==> src/rtl/mem_access_unit.sv <==
// mem_access_unit: memory-stage load/store unit.
// Accepts a load or store from EX/MEM and runs one request/acknowledge
// transaction on the data-memory bus. It drives byte-lane enables and
// lane-replicated store data. It extracts and extends sub-word load data
// into a registered result for MEM/WB. It stalls the upstream pipeline
// until the access completes.
// Optional feature macro: MEM_ALIGN_CHECK_EN. When it is defined,
// misaligned half/word accesses skip the bus and raise misalign for one cycle.
module mem_access_unit #(
  parameter int ADDR_W = 32
) (
  input  logic              clk,
  input  logic              rst,
  input  logic              memrd,
  input  logic              memwr,
  input  logic [1:0]        size,
  input  logic              sext,
  input  logic [ADDR_W-1:0] addr,
  input  logic [31:0]       wdata,
  output logic [31:0]       rddata,
  output logic              stall,
  output logic              misalign,
  output logic              bus_req,
  output logic              bus_we,
  output logic [ADDR_W-1:0] bus_addr,
  output logic [3:0]        bus_be,
  output logic [31:0]       bus_wdata,
  input  logic [31:0]       bus_rdata,
  input  logic              bus_ack
);

  typedef enum logic [1:0] {
    IDLE = 2'b00,
    BUSY = 2'b01,
    DONE = 2'b10
  } state_t;

  // Byte enables for a given size and low address bits (little-endian lanes).
  function automatic logic [3:0] lane_be(input logic [1:0] sz, input logic [1:0] lo);
    logic [3:0] be;
    case (sz)
      2'b00:   be = 4'b0001 << lo;
      2'b01:   be = lo[1] ? 4'b1100 : 4'b0011;
      default: be = 4'b1111;
    endcase
    return be;
  endfunction

  // Store data replicated so that every enabled lane sees the right bytes.
  function automatic logic [31:0] lane_wdata(input logic [1:0] sz, input logic [31:0] d);
    logic [31:0] w;
    case (sz)
      2'b00:   w = {4{d[7:0]}};
      2'b01:   w = {2{d[15:0]}};
      default: w = d;
    endcase
    return w;
  endfunction

  // Select the addressed lane(s) of the read word and extend to 32 bits.
  function automatic logic [31:0] load_extract(input logic [1:0]  sz,
                                               input logic [1:0]  lo,
                                               input logic        sx,
                                               input logic [31:0] d);
    logic [7:0]  b;
    logic [15:0] h;
    logic [31:0] r;
    case (lo)
      2'b00:   b = d[7:0];
      2'b01:   b = d[15:8];
      2'b10:   b = d[23:16];
      default: b = d[31:24];
    endcase
    h = lo[1] ? d[31:16] : d[15:0];
    case (sz)
      2'b00:   r = {{24{sx & b[7]}}, b};
      2'b01:   r = {{16{sx & h[15]}}, h};
      default: r = d;
    endcase
    return r;
  endfunction

`ifdef MEM_ALIGN_CHECK_EN
  // Half needs addr[0]==0, word needs addr[1:0]==0; bytes are always aligned.
  function automatic logic is_misaligned(input logic [1:0] sz, input logic [1:0] lo);
    logic m;
    case (sz)
      2'b00:   m = 1'b0;
      2'b01:   m = lo[0];
      default: m = (lo != 2'b00);
    endcase
    return m;
  endfunction
`endif

  state_t            state_r;
  logic              bus_req_r;
  logic              bus_we_r;
  logic [ADDR_W-1:0] bus_addr_r;
  logic [3:0]        bus_be_r;
  logic [31:0]       bus_wdata_r;
  logic [31:0]       rddata_r;
  logic [1:0]        size_r;
  logic [1:0]        addr_lo_r;
  logic              sext_r;
`ifdef MEM_ALIGN_CHECK_EN
  logic              misalign_r;
`endif

  logic              access_s;
  logic              ack_s;
  logic              mis_s;
  logic              stall_s;

  assign access_s = memrd | memwr;
  // An ack only counts while a request is actually on the bus.
  assign ack_s    = bus_ack & bus_req_r;

`ifdef MEM_ALIGN_CHECK_EN
  assign mis_s    = is_misaligned(size, addr[1:0]);
  assign misalign = misalign_r;
`else
  assign mis_s    = 1'b0;
  assign misalign = 1'b0;
`endif

  // Pipeline freeze: the detect cycle in IDLE plus every BUSY cycle, never in reset.
  always_comb begin
    stall_s = 1'b0;
    if (rst) begin
      stall_s = 1'b0;
    end else if (state_r == BUSY) begin
      stall_s = 1'b1;
    end else if ((state_r == IDLE) && access_s) begin
      stall_s = 1'b1;
    end else begin
      stall_s = 1'b0;
    end
  end

  assign stall     = stall_s;
  assign rddata    = rddata_r;
  assign bus_req   = bus_req_r;
  assign bus_we    = bus_we_r;
  assign bus_addr  = bus_addr_r;
  assign bus_be    = bus_be_r;
  assign bus_wdata = bus_wdata_r;

  // Access FSM: captures the MEM-stage request, drives the bus and registers load data.
  always_ff @(posedge clk) begin
    if (rst) begin
      state_r     <= IDLE;
      bus_req_r   <= 1'b0;
      bus_we_r    <= 1'b0;
      bus_addr_r  <= {ADDR_W{1'b0}};
      bus_be_r    <= 4'b0000;
      bus_wdata_r <= 32'h0000_0000;
      rddata_r    <= 32'h0000_0000;
      size_r      <= 2'b00;
      addr_lo_r   <= 2'b00;
      sext_r      <= 1'b0;
`ifdef MEM_ALIGN_CHECK_EN
      misalign_r  <= 1'b0;
`endif
    end else begin
      case (state_r)
        IDLE: begin
          if (access_s) begin
            size_r    <= size;
            addr_lo_r <= addr[1:0];
            sext_r    <= sext;
            if (mis_s) begin
              // Misaligned: no bus cycle, flag it and return a zero result.
              state_r  <= DONE;
              rddata_r <= 32'h0000_0000;
`ifdef MEM_ALIGN_CHECK_EN
              misalign_r <= 1'b1;
`endif
            end else begin
              state_r     <= BUSY;
              bus_req_r   <= 1'b1;
              // A simultaneous load and store is handled as a load only.
              bus_we_r    <= memwr & ~memrd;
              bus_addr_r  <= {addr[ADDR_W-1:2], 2'b00};
              bus_be_r    <= lane_be(size, addr[1:0]);
              bus_wdata_r <= lane_wdata(size, wdata);
            end
          end else begin
            state_r <= IDLE;
          end
        end
        BUSY: begin
          if (ack_s) begin
            state_r   <= DONE;
            bus_req_r <= 1'b0;
            bus_we_r  <= 1'b0;
            bus_be_r  <= 4'b0000;
            if (!bus_we_r) begin
              rddata_r <= load_extract(size_r, addr_lo_r, sext_r, bus_rdata);
            end else begin
              rddata_r <= rddata_r;
            end
          end else begin
            state_r <= BUSY;
          end
        end
        DONE: begin
          // Inputs still show the finished instruction, so they are ignored here.
          state_r <= IDLE;
`ifdef MEM_ALIGN_CHECK_EN
          misalign_r <= 1'b0;
`endif
        end
        default: begin
          state_r   <= IDLE;
          bus_req_r <= 1'b0;
          bus_we_r  <= 1'b0;
          bus_be_r  <= 4'b0000;
        end
      endcase
    end
  end

endmodule

==> config.mk <==
export PLATFORM = ihp-sg13g2
export DESIGN_NAME = mem_access_unit
export DESIGN_NICKNAME = d
export VERILOG_FILES = /design/src/rtl/mem_access_unit.sv
export SDC_FILE = /design/constraint.sdc
export NUM_CORES = 1
export LEC_CHECK = 0
export BUFFER_PORTS_ARGS = -buffer_cell sg13g2_buf_4
export CAP_MARGIN = 30
export CELL_PAD_IN_SITES_DETAIL_PLACEMENT = 0
export CELL_PAD_IN_SITES_GLOBAL_PLACEMENT = 1
export CORE_AREA = 24 24 180 183
export DETAILED_ROUTE_END_ITERATION = 16
export DIE_AREA = 0 0 204 207
export GPL_ROUTABILITY_DRIVEN = 0
export PLACE_DENSITY_LB_ADDON = 0.05
export SLEW_MARGIN = 10
export SYNTH_ARGS = -nofsm -noshare
export SYNTH_HDL_FRONTEND = slang
export SYNTH_SLANG_ARGS = --single-unit
==> constraint.sdc <==
create_clock -name clk -period 1.8 [get_ports clk]
set_input_delay 0.09 -clock clk [delete_from_list [all_inputs] [get_ports clk]]
set_output_delay 0.09 -clock clk [all_outputs]
set_load 0.03 [all_outputs]
==> results of run 1 <==
layout by cell type, fill, tap and decap left out, types with 3 or more instances in the layout:
master           n
tiehi          107
a221oi_1        50
and2_1          20
nor2b_1         11
buf_16          16
a21o_1          15
dlygate4sd3_1   51
nand2b_1         3
or2_1            3
nor3_1          35
buf_1           73
mux2_1          34
nand2_1        113
inv_1           41
a21oi_1         58
dfrbpq_1       107
nor2b_2          3
o21ai_1          3
a22oi_1          3
buf_4          204
tielo            3
nor2_1          39
worst reg2reg max path: stages (launching register included):
cell and delay, ns:
dfrbpq_1 0.22, buf_1 0.15, buf_1 0.17, nor2b_2 0.07
o21ai_1 0.31, a221oi_1 0.18, a221oi_1 0.16
synth_stat cells (all sizes together), types with 2 or more instances:
master,count,share of area (%)
nand2,114,8.1
dfrbpq,107,51
buf,60,7.1
a21oi,58,5.2
a221oi,50,7.1
nor2,40,2.9
inv,36,1.9
mux2,35,6.2
nor3,35,3.1
and2,20,1.8
a21o,15,1.9
nor2b,14,1.4
a22oi,3,0.32
nand2b,3,0.27
o21ai,3,0.27
or2,3,0.27
and3,2,0.25
or3,2,0.25
final timing paths:
path	start	end	cells after the start
max	size_r[0]$_SDFFE_PP0P_	rddata[5]$_SDFFE_PP0P_	6
min	memrd	bus_we$_SDFFE_PP0P_	4
max reg2reg	size_r[0]$_SDFFE_PP0P_	rddata[5]$_SDFFE_PP0P_	6
min reg2reg	bus_wdata[25]$_SDFFE_PP0P_	bus_wdata[25]$_SDFFE_PP0P_	2
state kept, by name, indices dropped and copies added (netlist names):
| register | count |
|---|---|
| bus_wdata | 32 |
| rddata | 32 |
| bus_addr | 30 |
| bus_be | 4 |
| addr_lo_r | 2 |
| size_r | 2 |
| state_r | 2 |
| bus_req | 1 |
| bus_we | 1 |
| sext_r | 1 |
area by class of cell:
cell class                 instances  share of cell area [%]
clock buffer                      17                   4.876
tie                              110                   5.195
inverter                          36                   1.275
multi-input combinational        399                   26.23
timing repair buffer             328                   28.13
clock inverter                     5                  0.1771
sequential                       107                   34.11
kinds of logic after synthesis:
kind of cell,after synthesis,synth area share [%]
muxes,35,6.236
and+or+nand+nor,235,18.53
other,2,0.1421
DFF,107,51.32
buffers and inverters,96,9.060
AOI/OAI and AO/OA,129,14.71
through the flow:
stage / std cells / power (mW)
after floorplan: 712 / 4.097
after global placement: 929 / 4.513
after detailed placement: 929 / 4.529
after CTS: 1002 / 6.654
after global routing: 1002 / 6.839
final: 1002 / 6.604
report_power, final:
group          switching [mW]  internal, mW
clock network           0.697          1.34
logic                   0.557         0.504
registers              0.0709          3.44
total                    1.33          5.28
routing by layer:
metal / global-route usage, % / vias to the layer above
Metal4: 0 / 3
Metal2: 23.53 / 2385
Metal1: - / 2838
Metal5: 0 / -
Metal3: 12.91 / 77
==> metrics.yaml, run 1 <==
outcome:
  status: "finished, violations left"
  violations: "fanout limit"
routing:
  metal2Wirelength_um: 15720
  drtIter0Drc: 276
  wl_um: 27490
  vias: 5303
  drtAntennaViolNets: 0
  post-route-drc-count: 0
  routed_via_density: 5.292
  metal3WireLength_um: 11350
  post_drt_wl_per_cell_um: 27.44
  highest-signal-layer: "Metal5"
  first_pass_iters: 4
  metal4_length_um: 406
layout:
  nets: 1103
  multi_input_area_um2: 4032
  areaGrowthSynthToFinish_pct: 50.47
  stdcell_area_um2: 15370
  drive_above_1_share_pct: 22.65
  seq_area_um2: 5242
  antenna_cells: 0
  fillers: 1232
  final_util_pct: 63.56
setup_path:
  critPathBufInv: 2
  endpoint_kind: "flop"
  path_delay_family: "compound AO/OA/AOI/OAI gates"
  crit_path_start_kind: "flop"
  cp.arrival_ns: 1.55
  slowest_stage: "o21ai_1"
  crit_chain: "buf_1 > buf_1 > nor2b_2 > o21ai_1 > a221oi_1 > a221oi_1"
  worst-setup-path-type: "reg -> reg"
  worstPathMaxFanout: 7
  worstPathRequired_ns: 1.95
  reg2reg_slack_ns: 0.41
  max_stage_delay_ns: 0.31
global_route:
  grt_pass1_vias: 5781
  grt_pass1_wl_um: 41660
  antenna_found_initial: 0
  grt_max_degree: 17
  gr-total-overflow: 0
  track_usage_pct: 8.793
synthesis:
  syn_inst: 604
  synth_seq_area_share_pct: 51.32
  synth_ff_type: "dfrbpq_1"
  synth_area_per_cell_um2: 16.91
  synth.distinct_cells: 30
  yosys_warnings: 1
  netlist_area_um2: 10210
  ys_seq_elements: 107
timing:
  post-route-min-period_ns: 1.394
  setup_viol: 0
  setup_ws_ns: 0.4062
  slew_violations: 0
  final.setup.tns_ns: 0
  whs_ns: 0.02920
  max_freq_mhz: 717.5
  drv_fanout: 1
  rsz0062_at_grt: "no"
  tightest_slew_ns: 0.3785
  hold_viol: 0
  maxSlewHeadroom_pct: 84.90
  finalCritPeriodShare_pct: 77.43
  fin_skew_ns: 0.004950
placed_design:
  hpwl_um: 22870
  placed_cell_area_um2: 13760
  port_buffers: 204
  dp_slack_ns: 0.4326
job:
  maxCapViolations: 0
floorplanning:
  start_util_pct: 42.24
  tap_cells: 0
  rows: 41
  die_area_um2: 42230
  fp.dieH_um: 207
  core_area_um2: 24180
  num_io_pins: 208
  dieWidth_um: 204
clocking:
  cts_tree: "done"
  cts-resized-gates: 0
  hold_buffers: 51
  cts_post_setup_buffers_inserted: 0
  h-tree-depth: 4
  cts.sinks: 107
  cts_root_buf: "buf_8"
  cts_inserted_buffers: 17
  cts_buffer_depth: 2
  path_clk_slew_ns: 0.03
  clock_latency_ns: 0.30
pwr:
  leakagePower_nw: 673.0
  p_per_area_nw_per_um2: 429.7
  ir_worst_vdd_v: 0.009627
worst_hold_path:
  hp-class: "in -> reg"
No activity file was read; power rests on OpenSTA's default activity.
==> inputs of run 2 (changes only) <==
- ABC_AREA: default -> 1
- CORE_AREA: 24 24 180 183 -> 24 24 192 195
- DIE_AREA: 0 0 204 207 -> 0 0 216 219
- clock period: 1.8 -> 1.2 ns (I/O delays scaled with it)
==> metrics.yaml, run 2 <==
floorplanning:
  start_util_pct: 35.56
  die_area_um2: 47300
  fp.dieH_um: 219
  core_area_um2: 27940
  rows: 44
  num_io_pins: 208
  dieWidth_um: 216
  tap_cells: 0
timing:
  slew_violations: 0
  fin_skew_ns: 0.01082
  whs_ns: 0.01398
  rsz0062_at_grt: "no"
  tightest_slew_ns: 0.4402
  drv_fanout: 1
  post-route-min-period_ns: 1.099
  max_freq_mhz: 910.3
  setup_viol: 0
  maxSlewHeadroom_pct: 82.44
  final.setup.tns_ns: 0
  finalCritPeriodShare_pct: 91.55
  hold_viol: 0
layout:
  nets: 1151
  areaGrowthSynthToFinish_pct: 57.12
  stdcell_area_um2: 15610
  multi_input_area_um2: 3513
  seq_area_um2: 5244
  fillers: 1588
  drive_above_1_share_pct: 27.05
  antenna_cells: 0
  layout_commonest_cell: "buf_4"
  mostFrequentLayoutCells: "208 x buf_4, 129 x a21oi_1, 119 x o21ai_1"
placed_design:
  hpwl_um: 23060
  placed_cell_area_um2: 13630
  port_buffers: 204
routing:
  first_pass_iters: 4
  vias: 5481
  wl_um: 28380
  drtIter0Drc: 166
  post_drt_wl_per_cell_um: 27.03
  routed_via_density: 5.220
  post-route-drc-count: 0
  drtAntennaViolNets: 0
synthesis:
  synth.distinct_cells: 29
  synth_top_area_share_pct: 52.76
  synth_area_leader_cell: "dfrbpq_1"
  synthTopCellsByArea: "dfrbpq_1 53%, a21oi_1 12%, o21ai_1 11%"
  synth_ff_type: "dfrbpq_1"
  ys_seq_elements: 107
  yosys_warnings: 1
  syn_inst: 619
  synth-xor-area-share_pct: 0
  synth_area_per_cell_um2: 16.05
  synth_comb_area_leader: "compound AO/OA/AOI/OAI gates"
  synth_most_common_cell: "a21oi_1"
  synthMuxAreaShare_pct: 0
  synth-compound-area-share_pct: 26.00
  synthSimpleGateAreaFrac_pct: 9.350
  netlist_area_um2: 9936
  synthTopCellsByCount: "129 x a21oi_1, 119 x o21ai_1, 107 x dfrbpq_1, 65 x inv_1, 50 x nand2_1"
  synth_seq_area_share_pct: 52.76
global_route:
  grt_pass1_vias: 5971
  track_usage_pct: 8.088
  gr-total-overflow: 0
  grt_max_degree: 17
  antenna_found_initial: 0
  grt_pass1_wl_um: 42990
clocking:
  cts_buffer_depth: 2
  cts_root_buf: "buf_8"
  h-tree-depth: 4
  cts_inserted_buffers: 17
  path_clk_slew_ns: 0.03
  clock_latency_ns: 0.30
  cts.sinks: 107
  cts_tree: "done"
job:
  maxCapViolations: 0
setup_path:
  crit_chain: "inv_8 > nor2_1 > nand2_2 > nand3_1 > nand2_2 > buf_4 > a21oi_1"
  r2r_cells: 7
  path_delay_family: "simple AND/OR/NAND/NOR gates"
  crit_path_start_kind: "flop"
  max_stage_delay_ns: 0.31
  regToRegEndpoint: "rddata[17]$_SDFFE_PP0P_"
  worst-setup-path-type: "reg -> reg"
  worstPathMaxFanout: 8
  reg2reg_slack_ns: 0.10
  cp.arrival_ns: 1.27
  worstPathRequired_ns: 1.37
  regToRegStartpoint: "size_r[0]$_SDFFE_PP0P_"
  critPathBufInv: 2
  cp_common_cell: "nand2_2"
  slowest_stage: "dfrbpq_1"
  endpoint_kind: "flop"
pwr:
  ir_worst_vdd_v: 0.009518
  leakagePower_nw: 894.7
  p_per_area_nw_per_um2: 652.6
worst_hold_path:
  hp-class: "in -> reg"
  whs_endpoint: "bus_wdata[31]$_SDFFE_PP0P_"
  min_from: "wdata[31]"
  holdPathStages: 3
outcome:
  violations: "fanout limit"
  status: "finished, violations left"
-- run 2: where the power goes --
group,switching [mW],internal (mW),total (mW)
logic,0.962,0.807,1.77
clock network,1.05,2.01,3.06
registers,0.142,5.21,5.35
-- run 2: layout make-up --
cell class,instances,share of cell area [%]
Multi-Input combinational cell,388,22.50
Tie cell,110,5.114
Clock buffer,17,4.800
Clock inverter,5,0.1743
Timing Repair Buffer,348,30.83
Inverter,75,2.987
Sequential cell,107,33.59
-- run 2: repair_timing --
item	4_1_cts	5_1_grt
resized for setup	0	1
hold endpoints to repair	71	1
endpoints found under the setup margin	0	5
hold buffers	71	1
setup buffers	0	1
-- run 2: cells by family after synthesis --
group | Yosys count
simple gates | 116
other cells | 2
flops | 107
buf+inv | 122
compound gates | 272
-- run 2: worst max path at each step --
stage / start / endpoint / slack [ns] / cells past startpoint
6_report: size_r[0]$_SDFFE_PP0P_ / rddata[17]$_SDFFE_PP0P_ / 0.10 / 7
5_1_grt: addr_lo_r[0]$_SDFFE_PP0P_ / rddata[17]$_SDFFE_PP0P_ / 0.001 / 7
4_1_cts: bus_ack / rddata[18]$_SDFFE_PP0P_ / 0.05 / 9
3_5_place_dp: bus_req$_SDFFE_PP0P_ / rddata[18]$_SDFFE_PP0P_ / 0.05 / 7
3_3_place_gp: bus_req$_SDFFE_PP0P_ / rddata[18]$_SDFFE_PP0P_ / 0.10 / 7
2_1_floorplan: bus_req$_SDFFE_PP0P_ / rddata[4]$_SDFFE_PP0P_ / 0.19 / 9
-- run 2: routing by layer --
layer | track usage (%) | wire (µm) | vias up | share of wire, %
Metal4 | 0.05567 | 546 | 3 | 1.9
Metal2 | 20.71 | 15610 | 2479 | 55
Metal1 | - | - | 2914 | -
Metal3 | 12.53 | 12200 | 85 | 43
Metal5 | 0 | 19 | - | 0.067
-- run 2: metrics by stage --
step                setup WS, ns  total power, mW  util, %  instances
global placement          0.1028            7.002    48.79        955
detailed placement       0.05376            7.023    48.79        955
floorplan                 0.1880            6.275        -        727
finish                    0.1014            10.19    55.87       1050
CTS                      0.05406            10.28    55.72       1048
global route            0.001372            10.58    55.87       1050
-- run 2: worst min-delay path: stages --
cell and delay [ns]:
buf_4 0.06, a221oi_1 0.07, a21oi_1 0.06
==> inputs of run 3 (changes only) <==
- PLACE_DENSITY: default -> 0.74
- PLACE_DENSITY_LB_ADDON: 0.05 -> default
==> metrics.yaml, run 3 (same netlist as run 2, synthesis figures left out) <==
timing:
  maxSlewHeadroom_pct: 83.51
  drv_fanout: 1
  max_freq_mhz: 907.4
  setup_ws_ns: 0.09799
  final.setup.tns_ns: 0
  setup_viol: 0
  fin_skew_ns: 0.004948
  tightest_slew_ns: 0.4136
  rsz0062_at_grt: "no"
  slew_violations: 0
  whs_ns: 0.009407
  finalCritPeriodShare_pct: 91.83
  hold_viol: 0
  post-route-min-period_ns: 1.102
setup_path:
  crit_chain: "inv_4 > nor2_2 > nand2_1 > nand2_1 > nand2_1 > a21oi_1 > dlygate4sd3_1"
  worstPathRequired_ns: 1.38
  critPathBufInv: 2
  endpoint_kind: "flop"
  cp_common_cell: "nand2_1"
  worstPathMaxFanout: 3
  path_delay_family: "buffers and inverters"
  max_stage_delay_ns: 0.38
  slowest_stage: "dlygate4sd3_1"
  worst-setup-path-type: "reg -> reg"
  crit_path_start_kind: "flop"
  reg2reg_slack_ns: 0.1
  cp.arrival_ns: 1.28
clocking:
  clock_latency_ns: 0.30
  h-tree-depth: 4
  cts.sinks: 107
  cts_buffer_depth: 2
  cts_inserted_buffers: 17
  cts_root_buf: "buf_8"
  path_clk_slew_ns: 0.03
  cts_tree: "done"
layout:
  nets: 1148
  final_cells: 1047
  final_util_pct: 55.38
  areaGrowthSynthToFinish_pct: 55.75
  antenna_cells: 0
  drive_above_1_share_pct: 25.98
  layout_commonest_cell: "buf_4"
  fillers: 1569
  mostFrequentLayoutCells: "205 x buf_4, 129 x a21oi_1, 119 x o21ai_1"
pwr:
  p_comb_share_pct: 17.2
  swShare_pct: 21.13
  ir_worst_vdd_v: 0.02089
  intPower_mw: 8.005
  clockPowerShare_pct: 30.2
  p_per_area_nw_per_um2: 656.0
  leakagePower_nw: 902.5
  switchingPower_mw: 2.145
  seqPwrFrac_pct: 52.7
floorplanning:
  num_io_pins: 208
  rows: 44
  start_util_pct: 35.56
  fp.dieH_um: 219
  tap_cells: 0
  dieWidth_um: 216
  core_area_um2: 27940
  die_area_um2: 47300
outcome:
  violations: "fanout limit"
  status: "finished, violations left"
worst_hold_path:
  hp-class: "in -> reg"
routing:
  vias: 5433
  routed_via_density: 5.189
  post-route-drc-count: 0
  wl_um: 27640
  first_pass_iters: 4
  drtAntennaViolNets: 0
  post_drt_wl_per_cell_um: 26.40
  drtIter0Drc: 224
placed_design:
  dp_slack_ns: 0.08860
  dp.cells: 955
  port_buffers: 204
  hpwl_um: 22360
global_route:
  track_usage_pct: 7.754
  grt_pass1_vias: 5735
  gr-total-overflow: 0
  grt_pass1_wl_um: 41180
  antenna_found_initial: 0
  grt_max_degree: 17
job:
  maxCapViolations: 0
## run 3: path summary, 6_finish.rpt
check                            startpoint                    endpoint  depth (start not counted)
setup / recovery      state_r[0]$_SDFF_PP0_         bus_we$_SDFFE_PP0P_                          7
hold / removal                    wdata[22]  bus_wdata[22]$_SDFFE_PP0P_                          3
setup reg to reg      state_r[0]$_SDFF_PP0_         bus_we$_SDFFE_PP0P_                          7
hold reg to reg   bus_addr[14]$_SDFFE_PP0P_   bus_addr[14]$_SDFFE_PP0P_                          2
## run 3: what timing repair did
action / in CTS / in global routing
endpoints found under the hold margin: 73 / 0
resized for setup: 0 / 1
setup buffers: 0 / 0
hold buffers: 70 / 0
endpoints found under the setup margin: 0 / 5
## run 3: worst register-to-register path, stage by stage, from the launching register on
cell and delay [ns]:
dfrbpq_1 0.20, inv_4 0.04, nor2_2 0.07, nand2_1 0.07
nand2_1 0.09, nand2_1 0.06, a21oi_1 0.07, dlygate4sd3_1 0.38
## run 3: per-stage QoR
| stage | cell area, µm² | power [mW] |
|---|---|---|
| global route | 15480 | 10.54 |
| CTS | 15470 | 10.24 |
| detailed placement | 13550 | 6.993 |
| global placement | 13550 | 6.984 |
| floorplan | 10720 | 6.275 |
| finish | 15480 | 10.15 |
## run 3: final cells by class
cell class              instances  area [µm²]  area share (%)
flip-flops and latches        107        5244           33.88
repair buffers                345        4678           30.23
multi-input cells             388        3513           22.70
tie cells                     110       798.3           5.159
clock inverters                 5       27.22          0.1759
clock buffers                  17       749.3           4.842
inverters                      75       466.3           3.013
## run 3: layer usage
layer,global-route usage [%],wire (µm),up-vias
Metal3,11.97,12040,75
Metal2,19.96,15050,2455
Metal4,0,543,0
Metal1,-,-,2903
Metal5,0,0,-
## run 3: power groups by stage
stage	Combinational, mW	Clock (mW)	Sequential (mW)
finish	1.74	3.06	5.35
global route	1.90	3.27	5.37
CTS	1.76	3.14	5.35
detailed placement	1.60	0	5.39
global placement	1.60	0	5.39
floorplan	0.667	0	5.61
